**src/rtl/comparator_pipelined.sv**
```systemverilog
// comparator_pipelined
//   Pipelined magnitude comparator. Operands are compared CHUNK bits at a
//   time, most significant slice first, with one slice per stage. Each
//   transaction can be signed or unsigned. Both sides use a valid/ready
//   stream, and the pipeline sustains one compare per cycle.
//
//   Parameters: WIDTH (operand width, multiple of CHUNK), CHUNK (bits per
//   stage, STAGES = WIDTH/CHUNK), TAG_WIDTH (sideband tag width).
//
//   Ports:
//     Clock_In, Reset_In (async, active-high), Enable_In (global clock-enable)
//     Valid_In/Ready_Out, Signed_Mode_In, Data_A_In, Data_B_In, Tag_In : input stream
//     Valid_Out/Ready_In, A_gt_B_Out, A_eq_B_Out, A_lt_B_Out, Tag_Out  : result stream
//     Max_Out, Min_Out : only when COMPARATOR_PIPELINED_MINMAX_EN is defined
//
//   Optional feature macro: COMPARATOR_PIPELINED_MINMAX_EN
module comparator_pipelined #(
  parameter int WIDTH     = 16,
  parameter int CHUNK     = 4,
  parameter int TAG_WIDTH = 4
) (
  input  logic                 Clock_In,
  input  logic                 Reset_In,
  input  logic                 Enable_In,
  input  logic                 Valid_In,
  output logic                 Ready_Out,
  input  logic                 Signed_Mode_In,
  input  logic [WIDTH-1:0]     Data_A_In,
  input  logic [WIDTH-1:0]     Data_B_In,
  input  logic [TAG_WIDTH-1:0] Tag_In,
  output logic                 Valid_Out,
  input  logic                 Ready_In,
  output logic                 A_gt_B_Out,
  output logic                 A_eq_B_Out,
  output logic                 A_lt_B_Out,
  output logic [TAG_WIDTH-1:0] Tag_Out
`ifdef COMPARATOR_PIPELINED_MINMAX_EN
  ,
  output logic [WIDTH-1:0]     Max_Out,
  output logic [WIDTH-1:0]     Min_Out
`endif
);

  localparam int STAGES = WIDTH / CHUNK;
  localparam logic [CHUNK-1:0] SLICE_MSB = CHUNK'(1) << (CHUNK - 1);

  if (WIDTH % CHUNK != 0) begin : g_width_check
    $error("comparator_pipelined: WIDTH (%0d) must be a multiple of CHUNK (%0d)", WIDTH, CHUNK);
  end

  // Per-stage state, stage STAGES-1 is the output register.
  logic [STAGES-1:0]    vld_s, gt_s, lt_s, adv;
  logic [TAG_WIDTH-1:0] tag_s [STAGES];
  logic [WIDTH-1:0]     a_s   [STAGES];
  logic [WIDTH-1:0]     b_s   [STAGES];

  // A stage loads when it is empty or its contents move on this cycle,
  // so bubbles collapse instead of travelling down the pipe.
  always_comb begin
    adv = '0;
    adv[STAGES-1] = !vld_s[STAGES-1] || Ready_In;
    for (int k = STAGES - 2; k >= 0; k--) begin
      adv[k] = !vld_s[k] || adv[k+1];
    end
  end

  for (genvar k = 0; k < STAGES; k++) begin : g_stage
    logic                 in_vld, in_gt, in_lt;
    logic [TAG_WIDTH-1:0] in_tag;
    logic [CHUNK-1:0]     sl_a, sl_b;
    logic                 gt_d, lt_d;
    logic                 vld_q, gt_q, lt_q;
    logic [TAG_WIDTH-1:0] tag_q;

    if (k == 0) begin : g_head
      assign in_vld = Valid_In;
      assign in_tag = Tag_In;
      assign in_gt  = 1'b0;
      assign in_lt  = 1'b0;
      // Flipping both sign bits turns a two's-complement compare into an
      // unsigned one; the sign bit always falls in slice 0.
      assign sl_a = Data_A_In[WIDTH-1 -: CHUNK] ^ (Signed_Mode_In ? SLICE_MSB : '0);
      assign sl_b = Data_B_In[WIDTH-1 -: CHUNK] ^ (Signed_Mode_In ? SLICE_MSB : '0);
    end else begin : g_body
      assign in_vld = vld_s[k-1];
      assign in_tag = tag_s[k-1];
      assign in_gt  = gt_s[k-1];
      assign in_lt  = lt_s[k-1];
      assign sl_a   = a_s[k-1][WIDTH-1-k*CHUNK -: CHUNK];
      assign sl_b   = b_s[k-1][WIDTH-1-k*CHUNK -: CHUNK];
    end

    // Once a more significant slice has decided, lower slices are ignored.
    assign gt_d = (in_gt | in_lt) ? in_gt : (sl_a > sl_b);
    assign lt_d = (in_gt | in_lt) ? in_lt : (sl_a < sl_b);

    always_ff @(posedge Clock_In or posedge Reset_In) begin
      if (Reset_In) begin
        vld_q <= 1'b0;
        gt_q  <= 1'b0;
        lt_q  <= 1'b0;
        tag_q <= '0;
      end else if (Enable_In && adv[k]) begin
        vld_q <= in_vld;
        gt_q  <= in_vld & gt_d;
        lt_q  <= in_vld & lt_d;
        tag_q <= in_vld ? in_tag : '0;
      end
    end

    assign vld_s[k] = vld_q;
    assign gt_s[k]  = gt_q;
    assign lt_s[k]  = lt_q;
    assign tag_s[k] = tag_q;

    // Operands are only needed by stages that still have slices downstream.
    if (k < STAGES - 1) begin : g_ops
      logic [WIDTH-1:0] a_q, b_q;
      logic [WIDTH-1:0] op_a, op_b;
      if (k == 0) begin : g_src_port
        assign op_a = Data_A_In;
        assign op_b = Data_B_In;
      end else begin : g_src_stage
        assign op_a = a_s[k-1];
        assign op_b = b_s[k-1];
      end
      always_ff @(posedge Clock_In or posedge Reset_In) begin
        if (Reset_In) begin
          a_q <= '0;
          b_q <= '0;
        end else if (Enable_In && adv[k]) begin
          a_q <= op_a;
          b_q <= op_b;
        end
      end
      assign a_s[k] = a_q;
      assign b_s[k] = b_q;
    end

    if (k == STAGES - 1) begin : g_out
      logic eq_q;
      always_ff @(posedge Clock_In or posedge Reset_In) begin
        if (Reset_In) begin
          eq_q <= 1'b0;
        end else if (Enable_In && adv[k]) begin
          eq_q <= in_vld & !(gt_d | lt_d);
        end
      end
      assign A_eq_B_Out = eq_q;

`ifdef COMPARATOR_PIPELINED_MINMAX_EN
      logic [WIDTH-1:0] fin_a, fin_b, max_q, min_q;
      if (k == 0) begin : g_fin_port
        assign fin_a = Data_A_In;
        assign fin_b = Data_B_In;
      end else begin : g_fin_stage
        assign fin_a = a_s[k-1];
        assign fin_b = b_s[k-1];
      end
      always_ff @(posedge Clock_In or posedge Reset_In) begin
        if (Reset_In) begin
          max_q <= '0;
          min_q <= '0;
        end else if (Enable_In && adv[k]) begin
          max_q <= !in_vld ? '0 : (lt_d ? fin_b : fin_a);
          min_q <= !in_vld ? '0 : (lt_d ? fin_a : fin_b);
        end
      end
      assign Max_Out = max_q;
      assign Min_Out = min_q;
`endif
    end
  end

  assign Ready_Out  = Enable_In && !Reset_In && adv[0];
  assign Valid_Out  = vld_s[STAGES-1];
  assign A_gt_B_Out = gt_s[STAGES-1];
  assign A_lt_B_Out = lt_s[STAGES-1];
  assign Tag_Out    = tag_s[STAGES-1];

endmodule

```
**config.mk**
```make
export PLATFORM = ihp-sg13g2
export DESIGN_NAME = comparator_pipelined
export DESIGN_NICKNAME = d
export VERILOG_FILES = /design/src/rtl/comparator_pipelined.sv
export SDC_FILE = /design/constraint.sdc
export NUM_CORES = 1
export LEC_CHECK = 0
export BUFFER_PORTS_ARGS = -buffer_cell sg13g2_buf_4
export CELL_PAD_IN_SITES_DETAIL_PLACEMENT = 0
export CELL_PAD_IN_SITES_GLOBAL_PLACEMENT = 2
export CORE_ASPECT_RATIO = 0.5
export CORE_MARGIN = 20
export CORE_UTILIZATION = 36
export CTS_BUF_LIST = sg13g2_buf_16
export DETAILED_ROUTE_END_ITERATION = 8
export PLACE_DENSITY_LB_ADDON = 0.1
export SETUP_SLACK_MARGIN = 0.15
export SLEW_MARGIN = 0
export SYNTH_ARGS = -nofsm -noshare
export SYNTH_HDL_FRONTEND = slang
export SYNTH_SLANG_ARGS = --single-unit
```
**constraint.sdc**
```tcl
create_clock -name Clock_In -period 1.65 [get_ports Clock_In]
set_input_delay 0.0825 -clock Clock_In [delete_from_list [all_inputs] [get_ports Clock_In]]
set_output_delay 0.0825 -clock Clock_In [all_outputs]
set_load 0.005 [all_outputs]
```
==> flow_summary.ini, run 1 <==
[outcome]
outcome = finished with violations
violations = fanout limit

[clocking]
postCtsSetupBuffers = 0
cts_resized = 0
clk_latency_ns = 0.22
cts_buffers = 17
cts_tree = done
clk_pin_slew_worst_paths_ns = 0.02
htree_levels = 4
cts-root-buf = buf_16
clock_path_buffers = 2
ctsHoldBuffers = 0
cts_sinks = 77

[worst_setup_path]
critPathBufInv = 3
cp.required_ns = 1.57
cp-end-kind = output pin
critPathMaxFanout = 8
cp-start-kind = register
critPathMaxStageDelay_ns = 0.21
critical_path_class = register to output pin
critPathSlowestCell = dfrbpq_1
crit_chain = nand3b_1, o21ai_1, buf_1, buf_1, nor2_1, buf_4
cpMostUsedCell = buf_1
critical-path-top-delay-family = buffers and inverters
cp.arrival_ns = 1.29

[route]
via_per_inst = 5.94
wirelength_mm = 10.2
wire_per_inst_um = 26.0
via_count = 2321
first_pass_iters = 4
ant_nets = 0
route.detailed.drc = 0
initialDrtViolationCount = 65

[finish]
final_common_cell = dfrbpq_1
antenna_cells = 0
layout_common_cells = dfrbpq_1 (77), buf_4 (52), mux2_1 (48), nand2_1 (39), o21ai_1 (30)
layout.nets = 432
drive_above_1_share = 0.192
syn_to_final_growth_pct = 24.6

[timing]
tns_ns = 0
hold_viol = 0
setup_viol = 0
tightest_slew_ns = 0.219
skew_ns = 0.0113
rsz0062_at_grt = no
drv_fanout = 1
fmax_mhz = 730
fin_crit_ns = 1.37
finalCritPeriodShare = 0.830
finalMaxSlewViolations = 0
slew_headroom = 0.913

[synth]
synthTopCellsByArea = dfrbpq_1 (59%), mux2_1 (14%), nand2_1 (4.4%)
synth.avg_cell_area_um2 = 20.9
synth.cell_area_um2 = 6360
yosysTopAreaCell = dfrbpq_1
synthesis.nets = 347
yosysWarnings = 1
synth_seq_cells = 77
syn_inst = 305
ys_types = 27
yosysSeqAreaShare = 0.593
synth_top_area_share = 0.593

[pwr]
pwr-share-clk = 0.377
power_density_nw_per_um2 = 697
seqPwrFrac = 0.530
swShare = 0.165
combinationalPowerShare = 0.093
power_switching_uw = 913
p_leak_uw = 0.629
p_int_uw = 4610
ir_drop_mv = 7.06
total_power_uw = 5520

[global_route]
grt_pass1_wl_mm = 16.4
antenna_found_initial = 0
grt_max_degree = 17
grt_usage = 0.0477
grt_pass1_vias = 2595
grt_overflow = 0

[die]
ios = 51
die_w_um = 228
rows = 24
die_area_um2 = 30600
dieHeight_um = 134
core_um2 = 17000
initial_core_util = 0.374
taps = 0

[place]
port_buffers = 50
place.gp.congestion = 0.486
hpwl_mm = 7.94

[run]
cap_violations = 0

[min_path]
hold_class = input port to register
[flip-flops by register name, indices dropped and copies added (netlist names)]
name / flops
g_stage.g_ops.a_q: 24
g_stage.g_ops.b_q: 24
g_stage.tag_q: 12
Tag_Out: 4
g_stage.gt_q: 3
g_stage.lt_q: 3
g_stage.vld_q: 3
A_eq_B_Out: 1
A_gt_B_Out: 1
A_lt_B_Out: 1
Valid_Out: 1
[cells by family after synthesis]
logic type      synth area share
simple gates               0.132
flops                      0.593
mux                        0.137
compound gates            0.0701
xor+xnor                  0.0274
buf+inv                   0.0408
[power groups by stage]
stage	logic, uW	clock network (uW)	registers (uW)
floorplan	377	0	2910
global placement	506	0	2950
detailed placement	517	0	2950
CTS	519	2130	2930
global route	571	2180	2960
finish	513	2080	2930
[synthesized netlist by cell type, drive strengths merged]
library cell  instances
xnor2                 8
nand3b                4
nand2                39
nor3                  2
buf                  14
nor2                  5
nor2b                10
inv                  12
dfrbpq               77
nand3                 5
and4                  2
o21ai                30
and2                  1
xor2                  4
nor4                  2
a21oi                 6
a221oi                6
a22oi                 3
or3                   1
nand4                 2
or2                   4
nand2b               19
mux2                 48
and3                  1
[per-stage QoR]
| stage | hold WS [ns] | util | worst slack, ns | instance area [um2] | std cells |
|---|---|---|---|---|---|
| 2_1_floorplan | 0.188 | - | 0.631 | 6360 | 305 |
| 6_report | 0.0441 | 0.465 | 0.281 | 7930 | 391 |
| 5_1_grt | 0.0251 | 0.465 | 0.142 | 7930 | 391 |
| 4_1_cts | 0.0257 | 0.465 | 0.258 | 7910 | 389 |
| 3_5_place_dp | 0.261 | 0.418 | 0.270 | 7120 | 369 |
| 3_3_place_gp | 0.254 | 0.418 | 0.350 | 7120 | 369 |
[worst paths after layout]
| kind | start | endpoint | slack, ns | cells past startpoint |
|---|---|---|---|---|
| hold / removal | Tag_In[2] | g_stage[0].tag_q[2] | 0.04 | 3 |
| setup reg to reg | Valid_Out | g_stage[0].gt_q | 0.39 | 7 |
| min in group asynchronous | Reset_In | g_stage[0].tag_q[1] | 0.13 | 2 |
| max in group asynchronous | Reset_In | g_stage[2].tag_q[0] | 1.01 | 4 |
| setup / recovery | Valid_Out | Ready_Out | 0.28 | 6 |
| hold reg to reg | g_stage[0].tag_q[1] | g_stage[0].tag_q[1] | 0.28 | 2 |
[worst reg2reg max path, stage delays in order (launching register included)]
cell and delay, ns:
dfrbpq_1 0.21, nand3b_1 0.20, o21ai_1 0.16, buf_1 0.16
buf_1 0.19, a221oi_1 0.09, nand2_1 0.06, o21ai_1 0.06
[layer usage]
metal | wire length [um] | share of wire | global-route usage
Metal2 | 5250 | 0.52 | 0.109
Metal3 | 4850 | 0.48 | 0.0845
Metal4 | 60 | 0.0059 | 0
Metal5 | 0 | 0 | 0
[final cells by class]
| cell class | instances | area, um2 |
|---|---|---|
| multi-input cells | 202 | 2330 |
| clock buffers | 17 | 771 |
| clock inverters | 3 | 16.3 |
| repair buffers | 80 | 967 |
| fillers | 974 | 9100 |
| inverters | 12 | 67.1 |
| flip-flops and latches | 77 | 3770 |
No activity file was read; power rests on OpenSTA's default activity.
==> run 2, diff against run 1 <==
- CORE_UTILIZATION: 36 -> 40
- clock period: 1.65 -> 1.38 ns (I/O delays scaled with it)
==> run 2 against run 1 <==
Net effect: register-to-register slack got worse by 0.13 ns; the run still ends with fanout limit unresolved; global-route usage increased by 0.30 points; flip-flop and latch count unchanged; clock skew increased by 0.00052 ns; wire length decreased by 1.6%; critical path type is now register to register; critical path depth increased by 1; sequential share of layout area decreased by 0.70 points.
==> flow_summary.ini, run 2 (synthesized netlist as in run 1, its figures left out) <==
[place]
port_buffers = 50
place.gp.congestion = 0.505
hpwl_mm = 7.81

[worst_setup_path]
r2r-start = Valid_Out
cp-end-kind = register
cp.required_ns = 1.46
reg2reg_to = g_stage[0].g_ops.b_q[6]
critical_path_class = register to register
cp.arrival_ns = 1.21
regToRegSetupSlack_ns = 0.26
r2r_cells = 7
critPathMaxStageDelay_ns = 0.19
cp-start-kind = register
crit_start = Valid_Out
crit_chain = nand3b_1, buf_4, o21ai_1, buf_2, buf_8, buf_1, mux2_1
critPathMaxFanout = 8
critPathSlowestCell = dfrbpq_2

[pwr]
swShare = 0.165
seqPwrFrac = 0.528
total_power_uw = 6620
p_leak_uw = 0.490
p_int_uw = 5530
pwr-share-clk = 0.375
power_switching_uw = 1100
power_density_nw_per_um2 = 823
combinationalPowerShare = 0.096
ir_drop_mv = 12.9

[clocking]
cts_tree = done
clock_path_buffers = 2
htree_levels = 4
ctsHoldBuffers = 0
clk_latency_ns = 0.21
clk_pin_slew_worst_paths_ns = 0.02
cts-root-buf = buf_16
cts_sinks = 77
cts_buffers = 17

[run]
cap_violations = 0

[outcome]
violations = fanout limit
outcome = finished with violations

[timing]
finalMaxSlewViolations = 0
finalCritPeriodShare = 0.813
slew_headroom = 0.902
skew_ns = 0.0118
drv_fanout = 1
hold_viol = 0
fin_crit_ns = 1.12
fmax_mhz = 892
tns_ns = 0
tightest_slew_ns = 0.246
setup_viol = 0
rsz0062_at_grt = no

[die]
taps = 0
ios = 51
die_area_um2 = 28200
die_w_um = 218
core_um2 = 14800
dieHeight_um = 129
rows = 22
initial_core_util = 0.430

[route]
via_per_inst = 5.85
initialDrtViolationCount = 71
wirelength_mm = 10.0
wl_metal3_mm = 4.86
wire_per_inst_um = 25.1
wl_metal2_mm = 5.13
first_pass_iters = 4
dr_wl_metal4_um = 8
ant_nets = 0
route.detailed.drc = 0
via_count = 2330

[min_path]
hold_class = input port to register
min_from = Tag_In[2]
holdPathStages = 3
holdPathEnd = g_stage[0].tag_q[2]

[finish]
antenna_cells = 0
largest_registers = g_stage.g_ops.a_q (24), g_stage.g_ops.b_q (24), g_stage.tag_q (12)
final_common_cell = dfrbpq_1
syn_to_final_growth_pct = 26.5
drive_above_1_share = 0.209
layout.nets = 439
n_fill_cell = 781
layout_common_cells = dfrbpq_1 (75), buf_4 (52), mux2_1 (48), nand2_1 (39), o21ai_1 (30)

[global_route]
grt_use_metal2 = 0.116
grt_pass1_wl_mm = 16.0
grt_max_degree = 17
grt_overflow = 0
antenna_found_initial = 0
grt-busiest-layer = Metal2
gr-usage-metal3 = 0.0901
grt_usage = 0.0507
use_metal4 = 0
grt_pass1_vias = 2606
## run 2: worst max-delay path, delay by kind of cell, from the launching register on
| kind | cells | cell delay, ns |
|---|---|---|
| muxes | 1 | 0.16 |
| DFF | 1 | 0.19 |
| buffers and inverters | 4 | 0.40 |
| AOI/OAI and AO/OA | 1 | 0.14 |
| and+or+nand+nor | 1 | 0.09 |
## run 2: final cells by class
type                    instances  area (um2)  area share
flip-flops and latches         77        3780       0.469
multi-input cells             202        2340       0.290
repair buffers                 87        1090       0.135
clock buffers                  17         771      0.0958
inverters                      12        67.1     0.00834
clock inverters                 3        16.3     0.00203
## run 2: worst max-delay path by stage
stage	to	slack, ns	cells past startpoint
after floorplan	g_stage[0].g_ops.b_q[11]	0.36	6
after global placement	g_stage[0].g_ops.b_q[0]	0.16	5
after detailed placement	g_stage[0].g_ops.b_q[1]	0.14	5
after CTS	g_stage[0].g_ops.a_q[3]	0.17	7
after global routing	g_stage[0].gt_q	0.15	9
final	g_stage[0].g_ops.b_q[6]	0.26	7
## run 2: stage by stage
stage | hold slack, ns | instance area, um2 | setup WS (ns) | util | std cells
after floorplan | 0.165 | 6360 | 0.361 | - | 305
after CTS | 0.0182 | 7970 | 0.173 | 0.538 | 395
final | 0.0332 | 8050 | 0.259 | 0.544 | 398
after detailed placement | 0.245 | 7160 | 0.142 | 0.484 | 373
after global placement | 0.240 | 7160 | 0.164 | 0.484 | 373
after global routing | 0.0170 | 8050 | 0.154 | 0.544 | 398
## run 2: layer usage
layer   part of all wire  up-vias
Metal5                 0        -
Metal4           0.00080        0
Metal3              0.49        4
Metal2              0.51     1033
Metal1                 -     1293
## run 2: repair_timing
item,4_1_cts,5_1_grt
pin swaps,2,2
resized for setup,1,12
setup endpoints to repair,11,32
setup buffers,2,3
cloned,0,0
## run 2: power groups by stage
stage | Clock, uW | Sequential, uW | Combinational (uW)
after detailed placement | 0 | 3520 | 620
after CTS | 2530 | 3500 | 627
after global placement | 0 | 3520 | 608
final | 2490 | 3500 | 637
after global routing | 2610 | 3530 | 705
after floorplan | 0 | 3480 | 451
==> run 3, diff against run 2 <==
- CORE_UTILIZATION: 40 -> 36
- clock period: 1.38 -> 1 ns (I/O delays scaled with it)
==> run 3 against run 2 <==
Net effect: global-route usage down 0.15 points; largest cell class unchanged; the flow finishes with violations (fanout limit, setup timing); core utilization down 3.5 points; register-to-register slack got worse by 0.36 ns.
==> flow_summary.ini, run 3 (synthesized netlist as in run 1, its figures left out) <==
[timing]
fmax_mhz = 909
rsz0062_at_grt = yes
finalHoldWorstSlack_ns = 0.0162
tns_ns = -3.23
tightest_slew_ns = 0.220
setup_viol = 46
finalMaxSlewViolations = 0
hold_viol = 0
fin_crit_ns = 1.10
slew_headroom = 0.912
worst_slack_ns = -0.101
finalCritPeriodShare = 1.10
skew_ns = 0.00556
drv_fanout = 1

[place]
port_buffers = 50
dp.cells = 377
placed_cell_area_um2 = 7350
place.gp.congestion = 0.519
hpwl_mm = 8.03

[pwr]
combinationalPowerShare = 0.110
power_switching_uw = 1600
power_density_nw_per_um2 = 1080
p_leak_uw = 0.601
ir_drop_mv = 9.37
swShare = 0.170
seqPwrFrac = 0.516
p_int_uw = 7790
pwr-share-clk = 0.375

[worst_setup_path]
crit_start = g_stage[2].vld_q
crit_chain = nand3b_1, o21ai_1, buf_1, buf_2, buf_16, buf_16, mux2_1
critPathBufInv = 4
cpMostUsedCell = buf_16
cp-end-kind = register
critical_path_class = register to register
critPathSlowestCell = dfrbpq_1
r2r-start = g_stage[2].vld_q
cp.arrival_ns = 1.19
critical-path-top-delay-family = buffers and inverters
cp.required_ns = 1.09
cp-start-kind = register
critPathMaxFanout = 8
critPathMaxStageDelay_ns = 0.18

[clocking]
clk_pin_slew_worst_paths_ns = 0.02
htree_levels = 4
clock_path_buffers = 2
cts_tree = done
cts_buffers = 17
clk_latency_ns = 0.21
cts_sinks = 77
cts-root-buf = buf_16

[route]
wire_per_inst_um = 24.0
wirelength_mm = 10.4
wl_metal3_mm = 5.06
initialDrtViolationCount = 79
via_count = 2430
route.detailed.drc = 0
ant_nets = 0
dr_wl_metal4_um = 42
via_per_inst = 5.59
first_pass_iters = 4
wl_metal2_mm = 5.31

[global_route]
grt_usage = 0.0492
grt_pass1_vias = 2726
antenna_found_initial = 0
grt_overflow = 0
grt_max_degree = 17
grt_pass1_wl_mm = 16.9

[finish]
fin_area_um2 = 8670
fin_cells = 435
syn_to_final_growth_pct = 36.2
layout_common_cells = dfrbpq_1 (70), buf_4 (52), mux2_1 (48), o21ai_1 (30), buf_1 (28)
final_common_cell = dfrbpq_1
layout.nets = 464
drive_above_1_share = 0.290
antenna_cells = 0
largest_registers = g_stage.g_ops.a_q (24), g_stage.g_ops.b_q (24), g_stage.tag_q (12)

[die]
initial_core_util = 0.374
taps = 0
die_w_um = 228
dieHeight_um = 134
die_area_um2 = 30600
core_um2 = 17000
ios = 51
rows = 24

[min_path]
min_from = Tag_In[2]
hold_class = input port to register

[run]
cap_violations = 0

[outcome]
violations = fanout limit, setup timing
outcome = finished with violations
run 3: cell count changes in the layout (fill, tap and decap cells not counted), sizes merged:
cell / before / now
buf: 104 / 128
dlygate4sd3: 0 / 1
inv: 15 / 27
run 3: routing by layer:
metal / GRT usage / part of all wire / vias up
Metal5: 0 / 0 / -
Metal4: 0 / 0.0040 / 0
Metal3: 0.0874 / 0.49 / 8
Metal2: 0.112 / 0.51 / 1065
Metal1: - / - / 1357
run 3: power groups by stage:
stage	combinational (uW)	sequential, uW	clock (uW)
2_1_floorplan	650	4800	0
3_3_place_gp	901	4860	0
3_5_place_dp	916	4870	0
4_1_cts	1020	4840	3570
5_1_grt	1120	4880	3700
6_report	1030	4840	3520
run 3: worst register-to-register path: stages, from the launching register on:
cell and delay, ns:
dfrbpq_1 0.18, nand3b_1 0.14, o21ai_1 0.16, buf_1 0.10, buf_2 0.09, buf_16 0.09
buf_16 0.07, mux2_1 0.15
run 3: final cells by class:
class	instances	area (um2)
clock buffers	17	771
inverters	12	70.8
multi-input cells	202	2410
repair buffers	112	1550
fillers	931	8360
flip-flops and latches	77	3780
clock inverters	15	81.6
run 3: path summary, 6_finish.rpt:
kind | end | cells after the start | slack (ns)
worst max-delay path | g_stage[0].g_ops.b_q[0] | 7 | -0.10
worst min-delay path | g_stage[0].tag_q[2] | 3 | 0.02
worst max register to register | g_stage[0].g_ops.b_q[0] | 7 | -0.10
worst min register to register | g_stage[0].tag_q[1] | 2 | 0.28
max in group asynchronous | g_stage[1].g_ops.a_q[4] | 4 | 0.58
min in group asynchronous | g_stage[2].tag_q[2] | 2 | 0.07
run 3: metrics by stage:
stage | power, uW | util | setup WS [ns]
3_3_place_gp | 5760 | 0.432 | -0.0743
5_1_grt | 9700 | 0.509 | -0.210
3_5_place_dp | 5780 | 0.432 | -0.108
6_report | 9390 | 0.509 | -0.101
2_1_floorplan | 5450 | - | -0.0157
4_1_cts | 9430 | 0.504 | -0.0901
run 3: timing repair:
item                                    4_1_cts  5_1_grt
resized for setup                            33        8
pin swaps                                    13        7
hold endpoints to repair                      0        1
setup buffers                                19        6
hold buffers                                  0        1
endpoints found under the setup margin       74       77
